[src/rtl/cpu_types_pkg.sv]
// Shared datapath types: RAM handshake states and arbiter FSM states.
// Fairness width is sized here so the counter and selector agree.
package cpu_types_pkg;

    typedef enum logic [1:0] {
        FREE,
        BUSY,
        ACCESS,
        ERROR
    } ramstate_t;

    typedef enum logic [1:0] {
        ARB_IDLE,
        ARB_IXFER,
        ARB_DXFER
    } arb_state_t;

    localparam int ARB_STARVE_W = 3;

endpackage

[src/rtl/arb_grant_sel.sv]
// Next-owner choice for the RAM arbiter: data first unless the fetch
// side has been passed over STARVE_LIMIT times in a row (FAIR_EN only).
module arb_grant_sel
    import cpu_types_pkg::*;
#(
    parameter bit FAIR_EN      = 1'b0,
    parameter int STARVE_LIMIT = 4
) (
    input  logic                    ireq,
    input  logic                    dreq,
    input  logic [ARB_STARVE_W-1:0] dstreak,
    output logic [1:0]              grant
);

    localparam logic [ARB_STARVE_W-1:0] LIMIT = ARB_STARVE_W'(STARVE_LIMIT);

    logic starved;

    assign starved = FAIR_EN && (dstreak >= LIMIT);

    always_comb begin
        grant = ARB_IDLE;
        if (dreq && !(ireq && starved)) begin
            grant = ARB_DXFER;
        end else if (ireq) begin
            grant = ARB_IXFER;
        end
    end

endmodule

[src/rtl/ram_arbiter.sv]
// Single-ported RAM arbiter between IF (fetch) and MEM (data) requesters.
// Define ARB_FAIR_EN to bound fetch starvation with a data-grant streak counter.
module ram_arbiter
    import cpu_types_pkg::*;
#(
    parameter int ADDR_W       = 32,
    parameter int DATA_W       = 32,
    parameter int STARVE_LIMIT = 4
) (
    input  logic              CLK,
    input  logic              nRST,
    input  logic              iREN,
    input  logic [ADDR_W-1:0] iaddr,
    output logic [DATA_W-1:0] iload,
    output logic              iwait,
    input  logic              dREN,
    input  logic              dWEN,
    input  logic [ADDR_W-1:0] daddr,
    input  logic [DATA_W-1:0] dstore,
    output logic [DATA_W-1:0] dload,
    output logic              dwait,
    output logic              ramREN,
    output logic              ramWEN,
    output logic [ADDR_W-1:0] ramaddr,
    output logic [DATA_W-1:0] ramstore,
    input  logic [DATA_W-1:0] ramload,
    input  logic [1:0]        ramstate,
    output logic              memerr
);

`ifdef ARB_FAIR_EN
    localparam bit FAIR_EN = 1'b1;
`else
    localparam bit FAIR_EN = 1'b0;
`endif

    arb_state_t              state;
    arb_state_t              grant;
    logic [1:0]              grant_raw;
    ramstate_t               rs;
    logic                    dreq;
    logic                    own_req;
    logic                    done;
    logic [ARB_STARVE_W-1:0] dstreak;

    assign rs    = ramstate_t'(ramstate);
    assign dreq  = dREN | dWEN;
    assign grant = arb_state_t'(grant_raw);

    arb_grant_sel #(
        .FAIR_EN      (FAIR_EN),
        .STARVE_LIMIT (STARVE_LIMIT)
    ) u_sel (
        .ireq    (iREN),
        .dreq    (dreq),
        .dstreak (dstreak),
        .grant   (grant_raw)
    );

    always_comb begin
        own_req = 1'b0;
        unique case (state)
            ARB_IXFER: own_req = iREN;
            ARB_DXFER: own_req = dreq;
            default:   own_req = 1'b0;
        endcase
    end

    // A completion arriving while nRST is low is dropped on the floor.
    assign done   = nRST && own_req && (rs == ACCESS || rs == ERROR);
    assign iwait  = !(done && state == ARB_IXFER);
    assign dwait  = !(done && state == ARB_DXFER);
    assign memerr = done && (rs == ERROR);
    assign iload  = ramload;
    assign dload  = ramload;

    always_comb begin
        ramREN   = 1'b0;
        ramWEN   = 1'b0;
        ramaddr  = '0;
        ramstore = '0;
        unique case (state)
            ARB_IXFER: begin
                ramREN  = iREN;
                ramaddr = iaddr;
            end
            ARB_DXFER: begin
                ramREN   = dREN & !dWEN;
                ramWEN   = dWEN;
                ramaddr  = daddr;
                ramstore = dstore;
            end
            default: begin
                ramREN = 1'b0;
            end
        endcase
    end

    always_ff @(posedge CLK) begin
        if (!nRST) begin
            state <= ARB_IDLE;
        end else begin
            unique case (state)
                ARB_IDLE: state <= grant;
                ARB_IXFER,
                ARB_DXFER: begin
                    if (!own_req || done) begin
                        state <= ARB_IDLE;
                    end
                end
                default: state <= ARB_IDLE;
            endcase
        end
    end

`ifdef ARB_FAIR_EN
    always_ff @(posedge CLK) begin
        if (!nRST) begin
            dstreak <= '0;
        end else if (state == ARB_IDLE) begin
            if (!iREN || grant == ARB_IXFER) begin
                dstreak <= '0;
            end else if (grant == ARB_DXFER && dstreak != '1) begin
                dstreak <= dstreak + ARB_STARVE_W'(1);
            end
        end
    end
`else
    assign dstreak = '0;
`endif

endmodule
[config.mk]
export PLATFORM = ihp-sg13g2
export DESIGN_NAME = ram_arbiter
export DESIGN_NICKNAME = d
export VERILOG_FILES = /design/src/rtl/cpu_types_pkg.sv /design/src/rtl/arb_grant_sel.sv /design/src/rtl/ram_arbiter.sv
export SDC_FILE = /design/constraint.sdc
export NUM_CORES = 1
export LEC_CHECK = 0
export ABC_AREA = 1
export BUFFER_PORTS_ARGS = -buffer_cell sg13g2_buf_2
export CORE_MARGIN = 25
export CORE_UTILIZATION = 29
export CTS_BUF_LIST = sg13g2_buf_4 sg13g2_buf_8
export DETAILED_ROUTE_END_ITERATION = 8
export PLACE_DENSITY = 0.92
export SLEW_MARGIN = 0
export SYNTH_ARGS = -nofsm -noshare
export SYNTH_HDL_FRONTEND = slang
export SYNTH_SLANG_ARGS = --single-unit
[constraint.sdc]
create_clock -name CLK -period 1.25 [get_ports CLK]
set_input_delay 0 -clock CLK [delete_from_list [all_inputs] [get_ports CLK]]
set_output_delay 0 -clock CLK [all_outputs]
set_load 0.02 [all_outputs]
Word level (Yosys, flattened, before mapping)
Cells that the tools add are included.
Widths: inputs -> output; s select.

word-level totals
  word-level logic and storage cells = 30
  input bits = 135
  register bits after elaboration = 2

cells by class
  equality and inequality tests = 5
  mux-type cells = 9
  reduce and logical (&&, ||, !) cells = 13
  bitwise gates (word level) = 2

operator list
  kind                count
  $pmux 32 s2         1
  $mux 32             1
  $eq 2x2->1 const B  3
  $logic_and 1x1->1   5
  $logic_not 1->1     4
  $mux 2              2
  $pmux 1 s2          2
  $pmux 2 s2          1
  $eq 2x1->1 const B  1
  $logic_not 2->1     1
  $logic_or 1x1->1    2
  $mux 1              2
  $ne 2x2->1 const B  1
  $reduce_or 2->1     1
  $and 1x1->1         1
  $or 1x1->1          1

Longest topological paths before layout
Gate-level depths: netlist of the first run.

  depth after elaboration = 7
  mapped depth = 7

Modules after synthesis
From an unflattened synthesis of the first run, not the netlist that was laid out.

unflattened totals
  cells, all modules = 239
  area total of the unflattened synthesis = 1939.6 um2

by module, submodules not included
  module         sequential area each (um2)  area an instance (um2)  cells an instance  instances
  ram_arbiter    98.0                        1914.2                  236                1
  arb_grant_sel  0.0                         25.4                    3                  1

Worst setup path after synthesis of the first run
No wires, ideal clock.

  kind = register to register
  start = register state[0]
  end = register state[0]
  data arrival time = 631 ps
  buffers on the path = 0
  setup slack = 498 ps
  cell stages (with the launch flop) = 8
  period minus slack after synthesis = 752 ps
  data required time = 1130 ps
  cells stage by stage = dfrbpq_1 inv_1 nor2_2 nand2_2 nand2_2 nand2_1 nand2_1 nor2b_1

between the ends
  longest elaborated chain between the ends = 6
  elaborated cells on any way between the ends = 11
  those cells by class = eq/ne: 3; mux: 2; reduce/logical: 6

RTL lines
  what                                             RTL line                               RTL
  start: declaration                               ram_arbiter.sv:37                      arb_state_t state;
  start signal: assignment                         ram_arbiter.sv:104                     ARB_IDLE: state <= grant;
  $eq 2x2->1 / $eq 2x1->1 (equally long branches)  ram_arbiter.sv:62, ram_arbiter.sv:103
  $pmux 1 s2                                       ram_arbiter.sv:62                      unique case (state)
  $logic_and 1x1->1 (2 in series)                  ram_arbiter.sv:70                      assign done = nRST && own_req && (rs == ACCESS || rs == ERROR);
  $logic_or 1x1->1                                 ram_arbiter.sv:107                     if (!own_req || done) begin
  $ne 2x2->1 (no line)                             -

Several ways; a longest one is shown, not always the timed one.
A chain may end at the register's enable or synchronous reset.

Worst setup path in the final report of the first run
  start = register state[1]
  end = output ramstore[27]

between the ends
  longest elaborated chain between the ends = 2

RTL lines
  what              RTL line           RTL
  $eq 2x2->1        ram_arbiter.sv:82  unique case (state)
  $mux 32           ram_arbiter.sv:82
  end: declaration  ram_arbiter.sv:25  output logic [DATA_W-1:0] ramstore,

No other way between the ends.

==> impl_metrics.toml, run 1 <==
[clock_tree]
cts_tree = "done"
cts_made_buffers = 3
cts_resized = 0
htreeDepth = 1
clk_latency_ns = 0.15
ctsHoldBuffers = 0
clockBufferDepth = 2
clk_pin_slew_worst_paths_ns = 0.02
cts.sinks = 2
cts_setup_buffers = 0
cts.root.buffer_cell = "buf_4"

[timing]
hold_violations = 0
fin_crit_sh_pct = 87.8
setup-tns-final_ns = 0
skew_ns = 0.00154
finalMaxSlewViolations = 0
worstMarginPinSlew_ns = 0.186
grt_setup_unrepaired = "false"
hold-worst-slack_ns = 0.0000197
drv_fanout = 0
max_slew_margin_pct = 92.6
fmax_ghz = 0.911
fin_crit_ns = 1.10
setup_violations = 0

[worst_hold_path]
hold_depth = 0
hp-start = "ramload[13]"
hold_class = "input pin to output pin"
hold_path_end = "iload[13]"

[synthesis]
syn_inst = 236
synthTopCellsByCount = "buf_1, nand2_1, inv_1, nor2b_1, o21ai_1"
yosysWarnings = 1
synth_area_leaders = "buf_1, nor2b_1, nand2_1"
synth_top_flop_cell = "dfrbpq_1"
syn_area_per_cell_um2 = 8.03
synth.largest_area_cell = "buf_1"
synth_top_area_share_pct = 26.4
synthesis.area_um2 = 1900
synth-seq-cells = 2
synth_cell_types = 15
yosysSeqAreaShare_pct = 5.17
yosys.cell_count.top_type = "buf_1"

[global_routing]
antenna_found_initial = 0
grt_max_degree = 9
grt_usage_pct = 7.00
grt_pass1_vias = 1649
overflow = 0
grt_pass1_wl_um = 13100

[final_layout]
largest_reg_flops = 2
top_register = "state"
fill_cells = 422
diodes = 0
regArea_um2 = 98.0
top_regs = "state x2"
multi_input_area_um2 = 1030
drive_gt1_share_pct = 51.1
syn_to_final_growth_pct = 62.3
fin_nets = 491

[detailed_routing]
wirelength_um = 9450
drtIter0Drc = 84
top_layer = "Metal4"
wl_metal4_um = 178
route.detailed.drc = 0
num_vias = 1640
firstDrtPassIters = 4
metal3_length_um = 4290
routedWlPerCell_um = 26.7
antenna_left = 0
viasPerCell = 4.63
metal2_length_um = 4990

[die]
dieArea_um2 = 17100
nWellTaps = 0
start_util_pct = 29.8
num_rows = 21
fp.dieH_um = 131
core_um2 = 6360
boundaryPins = 268
dieWidth_um = 131

[setup_path]
critical-path-max-stage-delay_ns = 0.20
critical-path-top-delay-family = "buffers and inverters"
path_common_cell = "buf_1"
cp-start-kind = "register"
endpoint_kind = "output pin"
reg2reg_from = "state[0]$_SDFFE_PN0P_"
worst_path_max_delay_cell = "dfrbpq_1"
cp_max_fo = 8
r2r_slack_ns = 0.34
reg2regPathDepth = 7
critPathKind = "register to output pin"
cp.required_ns = 1.25
arrival_ns = 1.10
timing.rr.end = "state[1]$_SDFFE_PN0P_"
cp_num_buf_inv = 6
crit_chain = "inv_1, nor2_1, inv_2, buf_4, buf_1, buf_1, nor2b_1, buf_2"

[placement]
dp_hpwl_um = 8720
gp_congestion = 0.599
port_buffers = 171

[status]
outcome = "finished clean"

[flow_run]
max_cap_violations = 0

[power]
ir_drop_mv = 3.70
cellLeakagePower_nw = 225
power_uw = 865
p_per_area_nw_per_um2 = 281
[stage by stage]
step / utilization [%] / setup slack [ns] / instance area [um^2] / cells
after CTS: 48.3 / 0.102 / 3070 / 354
after detailed placement: 47.6 / 0.268 / 3030 / 351
after global placement: 47.6 / 0.319 / 3030 / 351
after floorplan: - / 0.498 / 1900 / 237
after global routing: 48.4 / 0.0151 / 3080 / 354
final: 48.4 / 0.152 / 3080 / 354
[where the power goes]
group	switching (mW)	internal [mW]	total, mW
clock network	0.0236	0.0867	0.110
logic	0.368	0.286	0.654
registers	0.00410	0.0964	0.100
total	0.396	0.470	0.865
[cell usage in the layout, fill, tap and decap left out, drive strengths merged]
| cell | n |
|---|---|
| nand4 | 1 |
| o21ai | 33 |
| dfrbpq | 2 |
| nor2b | 35 |
| nand2b | 3 |
| tiehi | 2 |
| buf | 191 |
| inv | 37 |
| nand3 | 2 |
| nor2 | 4 |
| nand2 | 44 |
[how the worst max path moves through the flow]
stage                                      from            to  slack (ns)  depth (start not counted)
after floorplan           state[1]$_SDFFE_PN0P_   ramaddr[24]        0.50                          6
after global placement    state[1]$_SDFFE_PN0P_   ramaddr[12]        0.32                          7
after detailed placement  state[1]$_SDFFE_PN0P_   ramaddr[11]        0.27                          7
after CTS                 state[1]$_SDFFE_PN0P_   ramaddr[11]        0.10                          7
after global routing      state[1]$_SDFFE_PN0P_   ramaddr[16]        0.02                          7
final                     state[1]$_SDFFE_PN0P_  ramstore[27]        0.15                          8
[cells by family after synthesis]
kind of cell	synth area share, %
AND/OR/NAND/NOR	38.7
AO/OA/AOI/OAI	15.8
buffers and inverters	40.0
other	0.383
flip-flops	5.17
[area by class of cell]
cell class | instances | area share (%)
repair buffers | 188 | 54.8
inverters | 37 | 6.60
multi-input cells | 122 | 33.5
clock buffers | 3 | 1.42
tie cells | 2 | 0.472
flip-flops and latches | 2 | 3.18
[metal layers]
| layer | vias to the layer above | global-route usage (%) |
|---|---|---|
| Metal5 | - | 0 |
| Metal4 | 0 | 0.237 |
| Metal3 | 46 | 11.5 |
| Metal2 | 723 | 16.9 |
| Metal1 | 871 | - |
No activity file was read; power rests on OpenSTA's default activity.
==> run 2, diff against run 1 <==
--- a/config.mk
+++ b/config.mk
@@ -8,11 +8,10 @@
 export ABC_AREA = 1
 export BUFFER_PORTS_ARGS = -buffer_cell sg13g2_buf_2
 export CORE_MARGIN = 25
-export CORE_UTILIZATION = 29
-export CTS_BUF_LIST = sg13g2_buf_4 sg13g2_buf_8
+export CORE_UTILIZATION = 27
 export DETAILED_ROUTE_END_ITERATION = 8
-export PLACE_DENSITY = 0.92
-export SLEW_MARGIN = 0
+export PLACE_DENSITY = 0.86
+export SLEW_MARGIN = 30
 export SYNTH_ARGS = -nofsm -noshare
 export SYNTH_HDL_FRONTEND = slang
 export SYNTH_SLANG_ARGS = --single-unit
==> constraint.sdc (replaced) <==
create_clock -name CLK -period 1.1 [get_ports CLK]
set_input_delay 0 -clock CLK [delete_from_list [all_inputs] [get_ports CLK]]
set_output_delay 0 -clock CLK [all_outputs]
set_load 0.02 [all_outputs]
==> impl_metrics.toml, run 2 (synthesis results as in run 1) <==
[worst_hold_path]
hold_class = "input pin to output pin"

[power]
ir_drop_mv = 6.06
power_mw = 1.01
p_per_area_nw_per_um2 = 319
cellLeakagePower_nw = 237

[setup_path]
endpoint_kind = "output pin"
arrival_ns = 1.02
critPathKind = "register to output pin"
critical-path-max-stage-delay_ns = 0.20
cp_max_fo = 8
cp-start-kind = "register"
cp_num_buf_inv = 5
crit_chain = "inv_1, nor2_2, inv_1, buf_2, buf_1, o21ai_1, buf_2"
cp.required_ns = 1.10
critical-path-top-delay-family = "buffers and inverters"
worst_path_max_delay_cell = "dfrbpq_1"

[timing]
fin_crit_sh_pct = 92.9
hold_violations = 0
setup-tns-final_ns = 0
setup_violations = 0
skew_ns = 0.000280
fin_ws_ns = 0.0781
max_slew_margin_pct = 95.3
worstMarginPinSlew_ns = 0.117
fin_crit_ns = 1.02
fmax_ghz = 0.979
drv_fanout = 0
finalMaxSlewViolations = 0
hold-worst-slack_ns = 0.0000239

[detailed_routing]
num_vias = 1596
viasPerCell = 4.46
antenna_left = 0
routedWlPerCell_um = 26.3
firstDrtPassIters = 4
route.detailed.drc = 0
wirelength_um = 9410
drtIter0Drc = 68

[global_routing]
antenna_found_initial = 0
grt_usage_pct = 6.63
overflow = 0
grt_max_degree = 9
grt_pass1_wl_um = 12700
grt_pass1_vias = 1598

[clock_tree]
htreeDepth = 1
cts.root.buffer_cell = "buf_4"
clk_pin_slew_worst_paths_ns = 0.02
cts_tree = "done"
clockBufferDepth = 2
clk_latency_ns = 0.15
ctsHoldBuffers = 0
cts_made_buffers = 3
cts.sinks = 2

[die]
dieWidth_um = 134
core_um2 = 6590
nWellTaps = 0
dieArea_um2 = 17900
num_rows = 21
boundaryPins = 268
fp.dieH_um = 134
start_util_pct = 28.8

[final_layout]
regArea_um2 = 99.8
largest_reg_flops = 2
syn_to_final_growth_pct = 67.3
fill_cells = 429
top_register = "state"
multi_input_area_um2 = 1040
layout_commonest_cell = "buf_2"
diodes = 0
most-common-layout-cells = "buf_2, nand2_1, inv_1, nor2b_1, o21ai_1"
fin_util_pct = 48.1
fin_nets = 495
drive_gt1_share_pct = 52.8
top_regs = "state x2"

[placement]
gp_congestion = 0.603
pre_cts_slack_ns = 0.124
port_buffers = 171
dp_hpwl_um = 8660

[status]
outcome = "finished clean"

[flow_run]
max_cap_violations = 0
-- run 2: report_power, final --
group | switching [mW] | internal [mW]
sequential | 0.00506 | 0.110
combinational | 0.421 | 0.351
clock | 0.0271 | 0.0985
total | 0.453 | 0.560
-- run 2: what timing repair did --
item / 4_1_cts / 5_1_grt
endpoints found under the hold margin: 0 / 0
setup buffers: 3 / 0
pin swaps: 1 / 0
setup endpoints to repair: 9 / 35
gates resized for setup: 2 / 6
-- run 2: worst paths after layout --
| path | startpoint | end | slack [ns] | cells after the start |
|---|---|---|---|---|
| hold / removal | ramload[2] | iload[2] | 0.00002 | 0 |
| setup / recovery | state[1]$_SDFFE_PN0P_ | ramaddr[25] | 0.08 | 7 |
| setup reg to reg | state[0]$_SDFFE_PN0P_ | state[0]$_SDFFE_PN0P_ | 0.24 | 8 |
| hold reg to reg | state[0]$_SDFFE_PN0P_ | state[1]$_SDFFE_PN0P_ | 0.38 | 3 |
-- run 2: layer usage --
| layer | share of wire (%) | up-vias | global-route usage, % | wire length [um] |
|---|---|---|---|---|
| Metal2 | 58 | 680 | 17.1 | 5500 |
| Metal3 | 41 | 37 | 10.1 | 3820 |
| Metal1 | - | 879 | - | - |
| Metal4 | 1.0 | 0 | 0.207 | 96 |
| Metal5 | 0 | - | 0 | 0 |
-- run 2: metrics by stage --
step | std cells | area [um^2]
2_1_floorplan | 237 | 1900
3_3_place_gp | 352 | 3070
3_5_place_dp | 352 | 3070
4_1_cts | 358 | 3160
5_1_grt | 358 | 3170
6_report | 358 | 3170
-- run 2: final cells by class --
type                            instances  area share (%)
Clock buffer                            3            1.37
Inverter                               37            6.35
Multi-Input combinational cell        122            32.7
Sequential cell                         2            3.15
Tie cell                                2           0.458
Timing Repair Buffer                  192            56.0
-- run 2: worst register-to-register path, stage delays in order (launching register included) --
cell and delay (ns):
dfrbpq_2 0.20, inv_1 0.06, nor2_2 0.09, buf_8 0.09
nand2_2 0.05, nand2_2 0.06, nand2_1 0.07, nand2_1 0.04
nor2b_1 0.09
==> run 3, diff against run 2 <==
--- a/config.mk
+++ b/config.mk
@@ -6,7 +6,7 @@
 export NUM_CORES = 1
 export LEC_CHECK = 0
 export ABC_AREA = 1
-export BUFFER_PORTS_ARGS = -buffer_cell sg13g2_buf_2
+export BUFFER_PORTS_ARGS = -buffer_cell sg13g2_buf_1
 export CORE_MARGIN = 25
 export CORE_UTILIZATION = 27
 export DETAILED_ROUTE_END_ITERATION = 8
==> impl_metrics.toml, run 3 (synthesis results as in run 1) <==
[final_layout]
drive_gt1_share_pct = 12.8
most-common-layout-cells = "buf_1, nand2_1, inv_1, nor2b_1, o21ai_1"
fin_util_pct = 44.3
layout_commonest_cell = "buf_1"
diodes = 0
largest_reg_flops = 2
top_regs = "state x2"
regArea_um2 = 99.8
fin_nets = 496
final_area_um2 = 2920
syn_to_final_growth_pct = 54.0
top_register = "state"
multi_input_area_um2 = 1040
fill_cells = 463

[detailed_routing]
routedWlPerCell_um = 25.7
viasPerCell = 4.40
antenna_left = 0
route.detailed.drc = 0
drtIter0Drc = 63
wirelength_um = 9230
firstDrtPassIters = 4
metal2_length_um = 5380
wl_metal4_um = 97
metal3_length_um = 3750
num_vias = 1579

[die]
num_rows = 21
dieWidth_um = 134
start_util_pct = 28.8
boundaryPins = 268
fp.dieH_um = 134
nWellTaps = 0
core_um2 = 6590
dieArea_um2 = 17900

[global_routing]
metal3_usage_pct = 9.71
top_usage_layer = "Metal2"
grt_pass1_wl_um = 12700
gr-usage-metal4_pct = 0.207
use_metal2_pct = 17.7
antenna_found_initial = 0
grt_pass1_vias = 1640
grt_usage_pct = 6.66
overflow = 0
grt_max_degree = 9

[timing]
max_slew_margin_pct = 94.4
hold_violations = 0
setup-tns-final_ns = 0
worstMarginPinSlew_ns = 0.141
drv_fanout = 0
setup_violations = 0
fmax_ghz = 0.975
fin_crit_ns = 1.03
fin_crit_sh_pct = 93.2
finalMaxSlewViolations = 0
skew_ns = 0.000841
hold-worst-slack_ns = 0.0000225

[power]
p_int_uw = 496
power_frac_seq_pct = 12.2
cellLeakagePower_nw = 241
p_sw_uw = 454
clock_power_share_pct = 13.6
power_frac_comb_pct = 74.2
ir_drop_mv = 2.24
power_uw = 950
p_per_area_nw_per_um2 = 326
swShare_pct = 47.8

[setup_path]
worst_path_max_delay_cell = "dfrbpq_2"
endpoint_kind = "output pin"
critPathLaunch = "state[0]$_SDFFE_PN0P_"
critical-path-max-stage-delay_ns = 0.20
cp.required_ns = 1.10
cp_max_fo = 8
cp-start-kind = "register"
arrival_ns = 1.03
crit_chain = "inv_1, nor2_2, buf_8, buf_2, nand2_1, o21ai_1, buf_2"
reg2reg_from = "state[0]$_SDFFE_PN0P_"
critPathKind = "register to output pin"
path_common_cell = "buf_2"

[status]
outcome = "finished clean"

[worst_hold_path]
hp-start = "ramload[17]"
hold_class = "input pin to output pin"

[placement]
port_buffers = 171
dp_hpwl_um = 8480
dpl_cell_area_um2 = 2730
gp_congestion = 0.619

[flow_run]
max_cap_violations = 0

[clock_tree]
cts.root.buffer_cell = "buf_4"
clk_latency_ns = 0.15
clk_pin_slew_worst_paths_ns = 0.02
cts.sinks = 2
htreeDepth = 1
clockBufferDepth = 2
cts_made_buffers = 3
cts_tree = "done"
## run 3: cell count changes in the layout (fill, tap and decap cells not counted)
| cell | delta |
|---|---|
| inv_1 | -1 |
| buf_1 | +145 |
| buf_8 | -1 |
| buf_2 | -145 |
| buf_4 | +2 |
| inv_4 | +1 |
## run 3: worst max-delay path: cells and delay by family, from the launching register on
family / cells / cell delay, ns
AND/OR/NAND/NOR: 2 / 0.22
buffers and inverters: 4 / 0.41
AO/OA/AOI/OAI: 1 / 0.05
flip-flops: 1 / 0.20
## run 3: power by group through the flow
| stage | Combinational (mW) | Clock, mW | Sequential [mW] |
|---|---|---|---|
| 3_5_place_dp | 0.657 | 0 | 0.115 |
| 2_1_floorplan | 0.497 | 0 | 0.114 |
| 5_1_grt | 0.774 | 0.137 | 0.116 |
| 6_report | 0.705 | 0.130 | 0.116 |
| 3_3_place_gp | 0.645 | 0 | 0.114 |
| 4_1_cts | 0.671 | 0.130 | 0.114 |
## run 3: final timing paths
path / end / slack, ns / cells after the start
max: ramaddr[15] / 0.07 / 7
min reg2reg: state[1]$_SDFFE_PN0P_ / 0.39 / 3
max reg2reg: state[1]$_SDFFE_PN0P_ / 0.21 / 7
min: dload[17] / 0.00002 / 0
## run 3: layout make-up
type,instances,area share [%]
multi-input cells,122,35.5
clock buffers,3,1.49
flip-flops and latches,2,3.42
inverters,37,7.09
repair buffers,193,52.0
tie cells,2,0.497
## run 3: layer usage
metal / part of all wire (%) / vias to the layer above
Metal1: - / 884
Metal2: 58 / 663
Metal3: 41 / 32
Metal4: 1.1 / 0
Metal5: 0 / -
## run 3: through the flow
step                std cells  setup slack, ns
floorplan                 237            0.348
CTS                       354         -0.00215
global route              359         -0.00828
global placement          351            0.159
detailed placement        351            0.110
finish                    359           0.0746
## run 3: repair_timing
item                                    4_1_cts  5_1_grt
pin swaps                                     0        3
endpoints found under the setup margin       35       59
resized for setup                            13       29
setup buffers                                 0        5
hold buffers                                  0        0
